<file path="src/rtl/digital_clock_alarm.sv">
// BCD time-of-day clock with a prescaled one-second tick, 12/24h display,
// validated time load and a single daily alarm that times out after RING_SECS.
module digital_clock_alarm #(
    parameter int CLK_FREQ  = 1_200_000,
    parameter int RING_SECS = 60
) (
    input  logic       clk,
    input  logic       reset,
    input  logic       mode_12h,
    input  logic       load_en,
    input  logic [7:0] load_hh,
    input  logic [7:0] load_mm,
    input  logic [7:0] load_ss,
    input  logic       alarm_set,
    input  logic [7:0] alarm_hh,
    input  logic [7:0] alarm_mm,
    input  logic       alarm_en,
    input  logic       alarm_ack,
    output logic       one_sec_pulse,
    output logic [3:0] sec_ones,
    output logic [3:0] sec_tens,
    output logic [3:0] min_ones,
    output logic [3:0] min_tens,
    output logic [3:0] hour_ones,
    output logic [3:0] hour_tens,
    output logic       pm,
    output logic       alarm_ring,
    output logic       load_err
);

    localparam int             PW = (CLK_FREQ > 2) ? $clog2(CLK_FREQ) : 2;
    localparam logic [PW-1:0]  TC = PW'(CLK_FREQ - 1);
    localparam logic [7:0]     RING_LAST = 8'(RING_SECS - 1);

    typedef struct packed {
        logic [3:0] hh_t;
        logic [3:0] hh_o;
        logic [3:0] mm_t;
        logic [3:0] mm_o;
        logic [3:0] ss_t;
        logic [3:0] ss_o;
    } tod_t;

    tod_t          tod_q, tod_inc, tod_d;
    logic [PW-1:0] presc_q, presc_d;
    logic [7:0]    alarm_hh_q, alarm_mm_q;
    logic [7:0]    ring_cnt_q;
    logic [3:0]    hour_tens_d, hour_ones_d;
    logic          pm_d;
    logic          tick, load_ok, alarm_ok, do_load, do_tick, trigger;
    logic [4:0]    hour_bin, hour_disp;

    function automatic logic hh_ok(input logic [7:0] v);
        return (v[7:4] <= 4'd1 && v[3:0] <= 4'd9) || (v[7:4] == 4'd2 && v[3:0] <= 4'd3);
    endfunction

    function automatic logic ms_ok(input logic [7:0] v);
        return (v[7:4] <= 4'd5) && (v[3:0] <= 4'd9);
    endfunction

    assign tick     = (presc_q == TC);
    assign load_ok  = hh_ok(load_hh) && ms_ok(load_mm) && ms_ok(load_ss);
    assign alarm_ok = hh_ok(alarm_hh) && ms_ok(alarm_mm);
    assign do_load  = load_en && load_ok;
    // A valid load restarts the second, so a coincident tick is dropped.
    assign do_tick  = tick && !do_load;

    // Cascaded BCD increment; every digit wraps at its own limit.
    always_comb begin
        // NOTE: default first so every path assigns every field -- no latch.
        tod_inc = tod_q;
        if (tod_q.ss_o != 4'd9) begin
            tod_inc.ss_o = tod_q.ss_o + 4'd1;
        end else begin
            tod_inc.ss_o = 4'd0;
            if (tod_q.ss_t != 4'd5) begin
                tod_inc.ss_t = tod_q.ss_t + 4'd1;
            end else begin
                tod_inc.ss_t = 4'd0;
                if (tod_q.mm_o != 4'd9) begin
                    tod_inc.mm_o = tod_q.mm_o + 4'd1;
                end else begin
                    tod_inc.mm_o = 4'd0;
                    if (tod_q.mm_t != 4'd5) begin
                        tod_inc.mm_t = tod_q.mm_t + 4'd1;
                    end else begin
                        tod_inc.mm_t = 4'd0;
                        if (tod_q.hh_t == 4'd2 && tod_q.hh_o == 4'd3) begin
                            tod_inc.hh_t = 4'd0;
                            tod_inc.hh_o = 4'd0;
                        end else if (tod_q.hh_o == 4'd9) begin
                            tod_inc.hh_o = 4'd0;
                            tod_inc.hh_t = tod_q.hh_t + 4'd1;
                        end else begin
                            tod_inc.hh_o = tod_q.hh_o + 4'd1;
                        end
                    end
                end
            end
        end
    end

    always_comb begin
        tod_d   = tod_q;
        presc_d = presc_q + PW'(1);
        if (do_load) begin
            tod_d   = '{hh_t: load_hh[7:4], hh_o: load_hh[3:0],
                        mm_t: load_mm[7:4], mm_o: load_mm[3:0],
                        ss_t: load_ss[7:4], ss_o: load_ss[3:0]};
            presc_d = '0;
        end else if (tick) begin
            tod_d   = tod_inc;
            presc_d = '0;
        end
    end

    assign trigger = do_tick && alarm_en
                   && tod_inc.ss_t == 4'd0 && tod_inc.ss_o == 4'd0
                   && {tod_inc.hh_t, tod_inc.hh_o} == alarm_hh_q
                   && {tod_inc.mm_t, tod_inc.mm_o} == alarm_mm_q;

    // Hour display is derived from the next time so it changes with the pulse.
    always_comb begin
        hour_bin    = 5'(tod_d.hh_t) * 5'd10 + 5'(tod_d.hh_o);
        pm_d        = (hour_bin >= 5'd12);
        hour_disp   = hour_bin;
        hour_tens_d = 4'd0;
        hour_ones_d = 4'd0;
        if (mode_12h) begin
            if (hour_bin == 5'd0)
                hour_disp = 5'd12;
            else if (hour_bin > 5'd12)
                hour_disp = hour_bin - 5'd12;
        end
        if (hour_disp >= 5'd20) begin
            hour_tens_d = 4'd2;
            hour_ones_d = 4'(hour_disp - 5'd20);
        end else if (hour_disp >= 5'd10) begin
            hour_tens_d = 4'd1;
            hour_ones_d = 4'(hour_disp - 5'd10);
        end else begin
            hour_ones_d = 4'(hour_disp);
        end
    end

    always_ff @(posedge clk or negedge reset) begin
        if (!reset) begin
            tod_q         <= '0;
            presc_q       <= '0;
            one_sec_pulse <= 1'b0;
            hour_tens     <= 4'd0;
            hour_ones     <= 4'd0;
            pm            <= 1'b0;
            load_err      <= 1'b0;
            alarm_hh_q    <= 8'h00;
            alarm_mm_q    <= 8'h00;
        end else begin
            // NOTE: non-blocking so every register samples pre-edge values.
            tod_q         <= tod_d;
            presc_q       <= presc_d;
            one_sec_pulse <= do_tick;
            hour_tens     <= hour_tens_d;
            hour_ones     <= hour_ones_d;
            pm            <= pm_d;
            load_err      <= (load_en && !load_ok) || (alarm_set && !alarm_ok);
            if (alarm_set && alarm_ok) begin
                alarm_hh_q <= alarm_hh;
                alarm_mm_q <= alarm_mm;
            end
        end
    end

    // A fresh trigger outranks ack/disable; otherwise the ring counts down pulses.
    always_ff @(posedge clk or negedge reset) begin
        if (!reset) begin
            alarm_ring <= 1'b0;
            ring_cnt_q <= 8'd0;
        end else if (trigger) begin
            alarm_ring <= 1'b1;
            ring_cnt_q <= 8'd0;
        end else if (alarm_ring) begin
            if (alarm_ack || !alarm_en) begin
                alarm_ring <= 1'b0;
            end else if (do_tick) begin
                if (ring_cnt_q == RING_LAST)
                    alarm_ring <= 1'b0;
                else
                    ring_cnt_q <= ring_cnt_q + 8'd1;
            end
        end
    end

    assign sec_ones = tod_q.ss_o;
    assign sec_tens = tod_q.ss_t;
    assign min_ones = tod_q.mm_o;
    assign min_tens = tod_q.mm_t;

endmodule

</file>
<file path="config.mk">
export PLATFORM = asap7
export DESIGN_NAME = digital_clock_alarm
export DESIGN_NICKNAME = d
export VERILOG_FILES = /design/src/rtl/digital_clock_alarm.sv
export SDC_FILE = /design/constraint.sdc
export NUM_CORES = 1
export LEC_CHECK = 0
export BUFFER_PORTS_ARGS = -buffer_cell BUFx4_ASAP7_75t_R
export CORE_MARGIN = 0.5
export CORE_UTILIZATION = 45
export CORNER = BC
export CTS_BUF_LIST = BUFx8_ASAP7_75t_R
export DETAILED_ROUTE_END_ITERATION = 8
export PLACE_DENSITY = 0.66
export SLEW_MARGIN = 20
export SYNTH_ARGS = -nofsm -noshare
export SYNTH_HDL_FRONTEND = slang
export SYNTH_SLANG_ARGS = --single-unit
</file>
<file path="constraint.sdc">
# times in ps, capacitances in fF
create_clock -name clk -period 1180 [get_ports clk]
set_clock_uncertainty 10 [all_clocks]
set_input_delay 0 -clock clk [delete_from_list [all_inputs] [get_ports clk]]
set_output_delay 0 -clock clk [all_outputs]
set_load 1 [all_outputs]
</file>
# Yosys cells after proc, flatten, opt, wreduce, memory -nomap -nowiden
# Index checks and enable logic that the tools add are counted.
# W data, S select, Z words.
classes:
  n_reduce_logical: 36
  eq_ne: 15
  mux: 32
  n_addsub: 12
  mul: 1
  n_lt_le_gt_ge: 16
ops:
  columns: ["operator", "n"]
  rows:
  - ["$mux W8", 7]
  - ["$mux W24", 2]
  - ["$mux W21", 2]
  - ["$mux W4", 8]
  - ["$add A4 B1 Y4 const B", 6]
  - ["$add A21 B1 Y21 const B", 1]
  - ["$eq A21 B21 Y1 const B", 1]
  - ["$logic_and A1 B1 Y1", 21]
  - ["$le A4 B4 Y1 const B", 5]
  - ["$mux W20", 1]
  - ["$eq A4 B2 Y1 const B", 4]
  - ["$eq A8 B8 Y1", 2]
  - ["$mux W16", 1]
  - ["$mux W5", 3]
  - ["$le A4 B3 Y1 const B", 3]
  - ["$mux W12", 1]
  - ["$ge A5 B4 Y1 const B", 2]
  - ["$add A8 B1 Y8 const B", 1]
  - ["$eq A8 B6 Y1 const B", 1]
  - ["$le A4 B1 Y1 const B", 2]
  - ["$le A4 B2 Y1 const B", 2]
  - ["$logic_not A4 Y1", 2]
  - ["$ne A4 B3 Y1 const B", 2]
  - ["$ne A4 B4 Y1 const B", 2]
  - ["16 further kinds", 30]
totals:
  ff_bits: 81
  input_bits: 47
  elab_cells: 128
  output_inout_bits: 28

# Logic depth before layout (Yosys ltp)
# Gate-level depths: netlist (run 1).
logic_depth:
  word_depth: 18
  depth_mapped: 19
  depth_no_buf: 17

# Worst setup path after synthesis (run 1)
# Ideal clock, no wire load.
synth_timing:
  kind: "register -> register"
  startpoint: "reg tod_q, in the netlist min_tens[0]"
  endpoint: "reg hour_ones[1]"
  required_ps: 1154.7
  arrival_time_ps: 449.5
  setup_time_ps: 15.3
  n_path_buf: 0
  synth_period_minus_slack_ps: 474.8
  stages_incl_launch_ff: 18
  slack_ps: 705.2
  cell_sequence: "DFFASRHQNx1 -> INVx2 -> AND5x1 -> AND5x1 -> OR4x1 -> OA21x2 -> NAND2x1 -> OA211x2 -> AO21x1 -> FAx1 -> INVx1 -> FAx1 -> INVx1 -> NAND2x1 -> AOI21x1 -> AO21x1 -> OR4x2 -> XNOR2x1"
synth_lines:
  columns: ["item", "line_no", "text"]
  rows:
  - ["from (decl)", "44", "tod_t tod_q, tod_inc, tod_d;"]
  - ["from (signal assigned)", "159", "tod_q <= tod_d;"]
  - ["to (signal assigned)", "163", "hour_ones <= hour_ones_d;"]
  - ["to (decl)", "24", "output logic [3:0] hour_ones,"]

==> results of run 1 <==
-- registers in the layout (all words and copies together) (netlist names), 4 cells and up --
register,count
presc_q,21
min_tens,4
tod_q,8
min_ones,4
alarm_hh_q,8
ring_cnt_q,8
alarm_mm_q,8
sec_tens,4
sec_ones,4
-- cell usage after synthesis --
library cell             number  area (um2)
AND3x1_ASAP7_75t_R           31        2.71
OR4x2_ASAP7_75t_R             2       0.233
AO22x1_ASAP7_75t_R            2       0.262
OR3x2_ASAP7_75t_R             1       0.102
INVx1_ASAP7_75t_R            61        2.67
AOI22x1_ASAP7_75t_R           1       0.146
OAI21x1_ASAP7_75t_R          10        1.17
AOI211x1_ASAP7_75t_R          3       0.525
XOR2x2_ASAP7_75t_R           17        2.73
AO31x2_ASAP7_75t_R            1       0.233
BUFx4f_ASAP7_75t_R            1       0.117
AND5x1_ASAP7_75t_R            3       0.350
OA21x2_ASAP7_75t_R           24        2.45
XNOR2x2_ASAP7_75t_R          24        3.85
NAND3x1_ASAP7_75t_R           2       0.321
TIELOx1_ASAP7_75t_R           1      0.0437
BUFx3_ASAP7_75t_R             2       0.175
AND2x4_ASAP7_75t_R            1       0.146
AND4x1_ASAP7_75t_R            8       0.816
XOR2x1_ASAP7_75t_R            1       0.175
AOI21x1_ASAP7_75t_R           6       0.700
FAx1_ASAP7_75t_R              2       0.408
BUFx2_ASAP7_75t_R            36        2.62
OR2x2_ASAP7_75t_R            11       0.962
NOR2x1_ASAP7_75t_R           32        2.80
TIEHIx1_ASAP7_75t_R           1      0.0437
AO21x1_ASAP7_75t_R           52        4.55
INVx2_ASAP7_75t_R             5       0.292
NAND2x1_ASAP7_75t_R          33        2.89
DFFASRHQNx1_ASAP7_75t_R      78        29.6
OR4x1_ASAP7_75t_R            20        2.04
OR5x1_ASAP7_75t_R            12        1.40
AO32x1_ASAP7_75t_R            3       0.350
OR3x1_ASAP7_75t_R            29        2.54
INVx3_ASAP7_75t_R             1      0.0729
AND2x2_ASAP7_75t_R           24        2.10
OAI22x1_ASAP7_75t_R           1       0.146
OA211x2_ASAP7_75t_R          11        1.28
XNOR2x1_ASAP7_75t_R           1       0.175
OA22x2_ASAP7_75t_R            2       0.292
-- kinds of logic after synthesis --
family / share of synthesized area, %
flops: 39.7
compound gates: 16.3
buf+inv: 7.99
other cells: 0.118
fa+ha+maj: 0.548
simple gates: 26.1
xor+xnor: 9.30
-- worst max-delay path, stage by stage (launching register included) --
cell and delay (ps):
DFFASRHQNx1_ASAP7_75t_R 54, OR5x1_ASAP7_75t_R 46, OR3x2_ASAP7_75t_R 35, OR4x2_ASAP7_75t_R 53, AND2x4_ASAP7_75t_R 30, AO32x1_ASAP7_75t_R 26
BUFx2_ASAP7_75t_R 14, AOI21x1_ASAP7_75t_R 19, FAx1_ASAP7_75t_R 20, INVx1_ASAP7_75t_R 13, FAx1_ASAP7_75t_R 74, INVx1_ASAP7_75t_R 44
OR3x1_ASAP7_75t_R 20, AOI21x1_ASAP7_75t_R 7, AO21x1_ASAP7_75t_R 17, OR4x2_ASAP7_75t_R 34, XNOR2x1_ASAP7_75t_R 10
-- timing repair --
item                                    in CTS  in global routing
endpoints found under the setup margin       0                  0
endpoints found under the hold margin      115                  0
setup buffers                                0                  0
hold buffers                               103                  0
-- power breakdown --
group / switching, mW / internal [mW] / leakage, nW
logic: 0.0504 / 0.0753 / 42.5
clock network: 0.0368 / 0.0471 / 1.97
registers: 0.0161 / 0.101 / 8.76
total: 0.103 / 0.224 / 53.2
-- per-stage QoR --
step | area (um2) | utilization, %
finish | 94.9 | 58.4
floorplan | 77.9 | -
detailed placement | 85.0 | 52.4
global route | 94.9 | 58.4
CTS | 94.9 | 58.4
global placement | 85.0 | 52.4
-- worst max-delay path by stage --
stage / start / end / slack, ps / cells after the start
2_1_floorplan: min_tens[0]$_DFFE_PN0P_ / hour_ones[1]$_DFF_PN0_ / 705 / 17
3_3_place_gp: presc_q[0]$_DFF_PN0_ / hour_ones[1]$_DFF_PN0_ / 660 / 15
6_report: presc_q[0]$_DFF_PN0_ / hour_ones[1]$_DFF_PN0_ / 635 / 16
4_1_cts: presc_q[0]$_DFF_PN0_ / hour_ones[1]$_DFF_PN0_ / 638 / 16
5_1_grt: presc_q[0]$_DFF_PN0_ / hour_ones[1]$_DFF_PN0_ / 621 / 16
3_5_place_dp: presc_q[0]$_DFF_PN0_ / hour_ones[1]$_DFF_PN0_ / 651 / 15
-- per-layer routing --
| metal | track usage (%) | vias to the layer above | part of all wire (%) |
|---|---|---|---|
| M2 | 24.6 | 3270 | 38 |
| M6 | 0 | 0 | 0.19 |
| M5 | 2.95 | 4 | 3.1 |
| M1 | - | 2238 | - |
| M7 | 0 | - | 0 |
| M4 | 2.59 | 56 | 8.6 |
| M3 | 20.9 | 361 | 50 |
-- area by class of cell --
cell class / instances / area share [%]
well taps: 94 / 2.89
repair buffers: 175 / 15.7
multi-input cells: 370 / 40.9
flip-flops and latches: 78 / 31.2
tie cells: 80 / 3.69
clock inverters: 4 / 0.261
inverters: 67 / 3.20
clock buffers: 12 / 2.21
==> flow_summary.toml, run 1 <==
[status]
run_status = "finished clean"

[pwr]
power_leakage_nw = 53.2
power_mw = 0.327
p_per_area_nw_per_um2 = 3450
peakVddDrop_mv = 1.26

[clocking]
ctsLongestPathBuffers = 2
clock_tree_from_tritoncts = "done"
cts.root.buffer_cell = "BUFx8_ASAP7_75t_R"
postCtsResizedCells = 0
clkLatencyLatePin_ps = 43
cts_num_sinks = 78
cts_htree_levels = 3
path_clk_slew_ps = 14
cts_buffers = 9

[setup_path]
cp.arrival_ps = 562
critPathCaptureType = "flip-flop"
r2r-end = "hour_ones[1]$_DFF_PN0_"
r2r_setup_slack_ps = 635
reg2reg_from = "presc_q[0]$_DFF_PN0_"
crit_path_start_kind = "flip-flop"
cp_data_required_time_ps = 1197
worst_setup_path_category = "flip-flop to flip-flop"
path_max_fanout = 15
r2r_cells = 16

[routing]
post-route-drc-count = 0
routed_wirelength_mm = 1.60
detailroute.via_count = 5929
wl_per_cell_um = 1.81
dr.pass1.iters = 6
route.antenna.remaining_nets = 0
avgViaCountPerCell = 6.74
m4_length_um = 137
initialDrtViolationCount = 169
wl_m3_um = 790
m2_wl_um = 614

[synth]
netlist_area_pre_place_um2 = 74.4
yosysWarnings = 1
synth_seq_area_share_pct = 39.7
synth_seq_cells = 78
postSynthAreaPerCell_um2 = 0.134
netlist-cell-type-count = 40
post_synth_inst_count = 556

[placement]
gpl.final_weighted_congestion = 0.597
detailedPlacementHpwl_mm = 1.11
dp.cells = 761
port-buffer-count = 72
place_worst_setup_slack_ps = 651

[global_routing]
maximum_number_of_pins_on_one_net_before_global_route_repair = 64
first_pass_grt_wire_length_mm = 2.60
vias_in_the_first_global_route = 5532
grt-ovfl-total = 0
grt.total_usage_pct = 10.4

[layout]
layout_common_cells = "BUFx2_ASAP7_75t_R (103), DFFASRHQNx1_ASAP7_75t_R (78), TIEHIx1_ASAP7_75t_R (78)"
stdcell_count = 880
final-seq-area_um2 = 29.6
syn2layout_area_growth_pct = 27.5
final_nets = 830
filler_cell_count = 865
multi_input_comb_area_um2 = 38.8
antenna_cells = 0
layout_commonest_cell = "BUFx2_ASAP7_75t_R"
final_layout_size_suffix_gt1_share_pct = 39.9

[floorplan]
initial_core_util_pct = 45.8
fp.dieArea_um2 = 192
rows = 47
io-pin-count = 75
die_width_um = 13.9
fp.dieH_um = 13.9
core-area_um2 = 162

[sta]
grt_setup_unrepaired = "no"
final-max-slew-violation-count = 0
final_min_period_over_clock_period_pct = 46.2
final-hold-violation-count = 0
worst_slew_margin_rel_pct = 28.7
finalSetupViolations = 0
total_neg_setup_slack_ps = 0
worst_slack_ps = 635
max_slew.worst_pin.slew_ps = 228
achievable-frequency_mhz = 1830
fin_crit_ps = 545
hold_ws_ps = 0.851

[min_path]
cell_count_of_the_worst_hold_path = 5
min-delay-path-class = "input port to flip-flop"
timing.hold.worst_endpoint = "alarm_mm_q[2]$_DFFE_PN0P_"
hp-start = "alarm_mm[2]"

[job]
total_of_max_cap_violations = 0
(Power assumes the default switching activity.)
==> run 2, diff against run 1 <==
==> constraint.sdc (replaced) <==
# times in ps, capacitances in fF
create_clock -name clk -period 540 [get_ports clk]
set_clock_uncertainty 10 [all_clocks]
set_input_delay 0 -clock clk [delete_from_list [all_inputs] [get_ports clk]]
set_output_delay 0 -clock clk [all_outputs]
set_load 1 [all_outputs]
==> run 2 against run 1 <==
Compared with the run above:
- count of clock-buffer cells in the layout decreased by 1
- largest cell class unchanged
- routed wire length decreased by 1.5%
- flip-flop and latch count unchanged
- power increased by 120%
- cell count increased by 0.34%
==> flow_summary.toml, run 2 (synthesis gave the netlist of run 1 again) <==
[sta]
hold_ws_ps = 1.19
max_slew.worst_pin.slew_ps = 206
fin_crit_ps = 499
grt_setup_unrepaired = "no"
final-max-slew-violation-count = 0
finalSetupViolations = 0
final-hold-violation-count = 0
achievable-frequency_mhz = 2000
worst_slew_margin_rel_pct = 35.6
total_neg_setup_slack_ps = 0
final_min_period_over_clock_period_pct = 92.5

[setup_path]
critPathCaptureType = "flip-flop"
cp.arrival_ps = 516
worst_setup_path_category = "flip-flop to flip-flop"
path_max_fanout = 15
cp_data_required_time_ps = 557
crit_path_start_kind = "flip-flop"

[routing]
m4_length_um = 138
initialDrtViolationCount = 141
post-route-drc-count = 0
wl_per_cell_um = 1.78
routed_wirelength_mm = 1.57
avgViaCountPerCell = 6.68
m2_wl_um = 585
wl_m3_um = 804
route.antenna.remaining_nets = 0
detailroute.via_count = 5900
dr.pass1.iters = 4

[clocking]
ctsLongestPathBuffers = 2
cts_num_sinks = 78
clkLatencyLatePin_ps = 42
path_clk_slew_ps = 13
clock_tree_from_tritoncts = "done"
cts_buffers = 9
cts.root.buffer_cell = "BUFx8_ASAP7_75t_R"
postCtsResizedCells = 0
cts_htree_levels = 3

[placement]
gpl.final_weighted_congestion = 0.596
port-buffer-count = 72
detailedPlacementHpwl_mm = 1.11

[floorplan]
fp.dieH_um = 13.9
core-area_um2 = 162
initial_core_util_pct = 45.8
rows = 47
fp.dieArea_um2 = 192
io-pin-count = 75
die_width_um = 13.9

[global_routing]
vias_in_the_first_global_route = 5501
maximum_number_of_pins_on_one_net_before_global_route_repair = 63
grt-ovfl-total = 0
first_pass_grt_wire_length_mm = 2.55
grt.total_usage_pct = 10.3

[layout]
multi_input_comb_area_um2 = 38.8
layout_common_cells = "BUFx2_ASAP7_75t_R (102), DFFASRHQNx1_ASAP7_75t_R (78), TIEHIx1_ASAP7_75t_R (78)"
regMostFlops = "presc_q"
layout_commonest_cell = "BUFx2_ASAP7_75t_R"
filler_cell_count = 840
final-seq-area_um2 = 29.6
antenna_cells = 0
syn2layout_area_growth_pct = 27.7
final_nets = 833
final_layout_size_suffix_gt1_share_pct = 40.2
largest_reg_flops = 21

[min_path]
min-delay-path-class = "input port to flip-flop"

[pwr]
power_mw = 0.707
p_per_area_nw_per_um2 = 7440
peakVddDrop_mv = 2.33
power_leakage_nw = 53.4

[job]
total_of_max_cap_violations = 0

[status]
run_status = "finished clean"
==> run 2: cell types whose count changed in the layout (fill, tap and decap cells not counted), sizes merged <==
cell | before | now
INV | 71 | 72
BUF | 187 | 189
==> run 2: through the flow <==
stage	std cells	worst slack (ps)	utilization, %	area, um2
after floorplan	634	65.2	-	77.9
after global placement	765	64.0	52.6	85.4
after detailed placement	765	55.6	52.6	85.4
after CTS	883	42.1	58.5	95.0
after global routing	883	26.1	58.5	95.0
final	883	40.6	58.5	95.0
==> run 2: power by group <==
group	internal, mW	total (mW)	switching [mW]
clock	0.0948	0.174	0.0794
sequential	0.222	0.256	0.0345
combinational	0.167	0.277	0.110
total	0.483	0.707	0.224
==> run 2: repair_timing <==
item	in CTS	in global routing
endpoints found under the hold margin	115	0
setup buffers	0	0
hold buffers	102	0
==> run 2: worst max-delay path: stages, from the launching register on <==
cell	delay (ps)
DFFASRHQNx1_ASAP7_75t_R	53
OR5x1_ASAP7_75t_R	46
OR3x2_ASAP7_75t_R	35
OR4x2_ASAP7_75t_R	52
AND2x4_ASAP7_75t_R	31
AO32x1_ASAP7_75t_R	25
BUFx2_ASAP7_75t_R	14
AOI21x1_ASAP7_75t_R	19
FAx1_ASAP7_75t_R	20
INVx1_ASAP7_75t_R	13
FAx1_ASAP7_75t_R	42
INVx1_ASAP7_75t_R	30
OR3x1_ASAP7_75t_R	19
AOI21x1_ASAP7_75t_R	7
AO21x1_ASAP7_75t_R	16
OR4x2_ASAP7_75t_R	34
XNOR2x1_ASAP7_75t_R	10
==> run 2: final timing paths <==
| check | slack (ps) | cells after the start | end | from |
|---|---|---|---|---|
| max | 41 | 16 | hour_ones[1]$_DFF_PN0_ | presc_q[0]$_DFF_PN0_ |
| min | 1 | 5 | load_err$_DFF_PN0_ | alarm_set |
| max reg2reg | 41 | 16 | hour_ones[1]$_DFF_PN0_ | presc_q[0]$_DFF_PN0_ |
| min reg2reg | 33 | 1 | alarm_hh_q[6]$_DFFE_PN0P_ | alarm_hh_q[6]$_DFFE_PN0P_ |
| max in group asynchronous | 440 | 5 | hour_tens[1]$_DFF_PN0_ | reset |
| min in group asynchronous | 8 | 5 | alarm_hh_q[6]$_DFFE_PN0P_ | reset |
==> run 2: area by class of cell <==
type | instances | area share, %
multi-input combinational | 370 | 40.9
sequential | 78 | 31.1
timing repair buffer | 178 | 15.9
tie | 80 | 3.68
inverter | 67 | 3.19
tap | 94 | 2.88
clock buffer | 11 | 2.03
clock inverter | 5 | 0.307
==> run 2: layer usage <==
| metal | share of wire [%] | track usage (%) | vias to the layer above |
|---|---|---|---|
| M1 | - | - | 2244 |
| M2 | 37 | 24.0 | 3245 |
| M3 | 51 | 21.2 | 356 |
| M4 | 8.8 | 2.28 | 55 |
| M5 | 2.7 | 2.93 | 0 |
| M6 | 0 | 0 | 0 |
| M7 | 0 | 0 | - |
==> run 3, diff against run 2 <==
--- a/config.mk
+++ b/config.mk
@@ -5,13 +5,14 @@
 export SDC_FILE = /design/constraint.sdc
 export NUM_CORES = 1
 export LEC_CHECK = 0
+export ABC_CLOCK_PERIOD_IN_PS = 540
 export BUFFER_PORTS_ARGS = -buffer_cell BUFx4_ASAP7_75t_R
 export CORE_MARGIN = 0.5
-export CORE_UTILIZATION = 45
+export CORE_UTILIZATION = 60
 export CORNER = BC
 export CTS_BUF_LIST = BUFx8_ASAP7_75t_R
 export DETAILED_ROUTE_END_ITERATION = 8
-export PLACE_DENSITY = 0.66
+export PLACE_DENSITY = 0.81
 export SLEW_MARGIN = 20
 export SYNTH_ARGS = -nofsm -noshare
 export SYNTH_HDL_FRONTEND = slang
==> run 3 against run 2 <==
Compared with the run above:
- sequential share of layout area up 0.25 points
- setup slack better by 0.089 ps
- cell count down 1.9%
- combinational power about the same
- core utilization up 18 points
- hold slack worse by 1.0 ps
- clock power down 7%
- non-clock buffer count down 4
- largest cell class unchanged
- maximum frequency about the same
- design area down 0.80%
- sequential power about the same
- critical path depth unchanged
==> flow_summary.toml, run 3 (synthesis gave the netlist of run 1 again) <==
[status]
run_status = "finished clean"

[pwr]
p_per_area_nw_per_um2 = 7390
power_leakage_nw = 53.0
peakVddDrop_mv = 4.87

[routing]
m2_wl_um = 559
m4_length_um = 165
initialDrtViolationCount = 135
routed_wirelength_mm = 1.62
route.top_layer_used = "M5"
route.antenna.remaining_nets = 0
detailroute.via_count = 6033
wl_m3_um = 854
wl_per_cell_um = 1.88
dr.pass1.iters = 5
post-route-drc-count = 0
avgViaCountPerCell = 6.97

[global_routing]
first_pass_grt_wire_length_mm = 2.63
grt-ovfl-total = 0
maximum_number_of_pins_on_one_net_before_global_route_repair = 79
grt.total_usage_pct = 13.8
vias_in_the_first_global_route = 5494

[sta]
achievable-frequency_mhz = 2000
worst_slew_margin_rel_pct = 58.7
final-hold-violation-count = 0
final-max-slew-violation-count = 0
final_min_period_over_clock_period_pct = 92.5
grt_setup_unrepaired = "no"
total_neg_setup_slack_ps = 0
max_slew.worst_pin.slew_ps = 132
fin_crit_ps = 499
finalSetupViolations = 0

[clocking]
clkLatencyLatePin_ps = 41
cts_buffers = 9
ctsLongestPathBuffers = 2
path_clk_slew_ps = 11
clock_tree_from_tritoncts = "done"
cts_htree_levels = 3
cts.root.buffer_cell = "BUFx8_ASAP7_75t_R"
cts_num_sinks = 78

[layout]
final_nets = 829
post-route-util_pct = 76.9
filler_cell_count = 579
final_layout_size_suffix_gt1_share_pct = 39.4
regMostFlops = "presc_q"
largest_reg_flops = 21
antenna_cells = 0
layout_common_cells = "BUFx2_ASAP7_75t_R (97), DFFASRHQNx1_ASAP7_75t_R (78), TIEHIx1_ASAP7_75t_R (78)"
final-seq-area_um2 = 29.6
layout_commonest_cell = "BUFx2_ASAP7_75t_R"
syn2layout_area_growth_pct = 26.6
multi_input_comb_area_um2 = 38.8

[floorplan]
initial_core_util_pct = 60.7
fp.dieH_um = 12.1
die_width_um = 12.1
rows = 41
io-pin-count = 75
core-area_um2 = 123
fp.dieArea_um2 = 147

[setup_path]
cp.arrival_ps = 515
critPathCaptureType = "flip-flop"
cp_data_required_time_ps = 556
crit_path_start_kind = "flip-flop"
worst_setup_path_category = "flip-flop to flip-flop"
path_max_fanout = 15

[placement]
detailedPlacementHpwl_mm = 1.10
gpl.final_weighted_congestion = 0.564
port-buffer-count = 72

[min_path]
min-delay-path-class = "input port to asynchronous set/reset pin"

[job]
total_of_max_cap_violations = 0
## run 3: worst paths after layout
kind                            cells past startpoint                      start                        end  slack, ps
worst max register to register                     16       presc_q[0]$_DFF_PN0_     hour_ones[1]$_DFF_PN0_         41
worst max-delay path                               16       presc_q[0]$_DFF_PN0_     hour_ones[1]$_DFF_PN0_         41
min in group clk                                    4                 load_hh[3]        tod_q[19]$_DFF_PN0_          2
max in group asynchronous                           5                      reset    min_ones[0]$_DFFE_PN0P_        474
worst min register to register                      1  alarm_mm_q[7]$_DFFE_PN0P_  alarm_mm_q[7]$_DFFE_PN0P_         34
worst min-delay path                                5                      reset    sec_ones[1]$_DFFE_PN0P_        0.2
## run 3: area by class of cell
| cell class | count | share of cell area (%) |
|---|---|---|
| timing repair buffer | 174 | 15.9 |
| tap | 82 | 2.54 |
| clock buffer | 10 | 1.86 |
| sequential | 78 | 31.4 |
| clock inverter | 5 | 0.263 |
| multi-input combinational | 370 | 41.2 |
| tie | 80 | 3.71 |
| inverter | 67 | 3.22 |
## run 3: critical path, stage by stage (launching register included)
cell and delay (ps):
DFFASRHQNx1_ASAP7_75t_R 53, OR5x1_ASAP7_75t_R 46, OR3x2_ASAP7_75t_R 35, OR4x2_ASAP7_75t_R 53, AND2x4_ASAP7_75t_R 31, AO32x1_ASAP7_75t_R 26, BUFx2_ASAP7_75t_R 15, AOI21x1_ASAP7_75t_R 19
FAx1_ASAP7_75t_R 20, INVx1_ASAP7_75t_R 13, FAx1_ASAP7_75t_R 41, INVx1_ASAP7_75t_R 29, OR3x1_ASAP7_75t_R 19, AOI21x1_ASAP7_75t_R 8, AO21x1_ASAP7_75t_R 16, OR4x2_ASAP7_75t_R 34
XNOR2x1_ASAP7_75t_R 10
## run 3: what timing repair did
action,in CTS,in global routing
setup buffers,0,0
hold endpoints to repair,116,0
hold buffers,98,0
## run 3: metrics by stage
step | hold slack, ps | setup WS, ps | cells | area (um2) | power [mW]
after floorplan | -26.9 | 65.2 | 634 | 77.9 | 0.457
after CTS | 0.112 | 43.6 | 866 | 94.3 | 0.693
after global routing | 0.831 | 27.1 | 866 | 94.3 | 0.717
final | 0.154 | 40.7 | 866 | 94.3 | 0.696
after detailed placement | 10.2 | 57.2 | 753 | 85.0 | 0.511
after global placement | 10.1 | 66.2 | 753 | 85.0 | 0.507
## run 3: routing by layer
layer	up-vias	global-route usage [%]
M7	-	0
M6	0	0
M5	0	3.75
M4	62	2.93
M3	439	28.7
M2	3298	32.2
M1	2234	-
## run 3: power by group
part / internal (mW) / total (mW) / leakage [nW] / switching [mW]
Sequential: 0.222 / 0.257 / 8.76 / 0.0349
Clock: 0.0861 / 0.161 / 1.64 / 0.0745
Combinational: 0.167 / 0.279 / 42.6 / 0.112
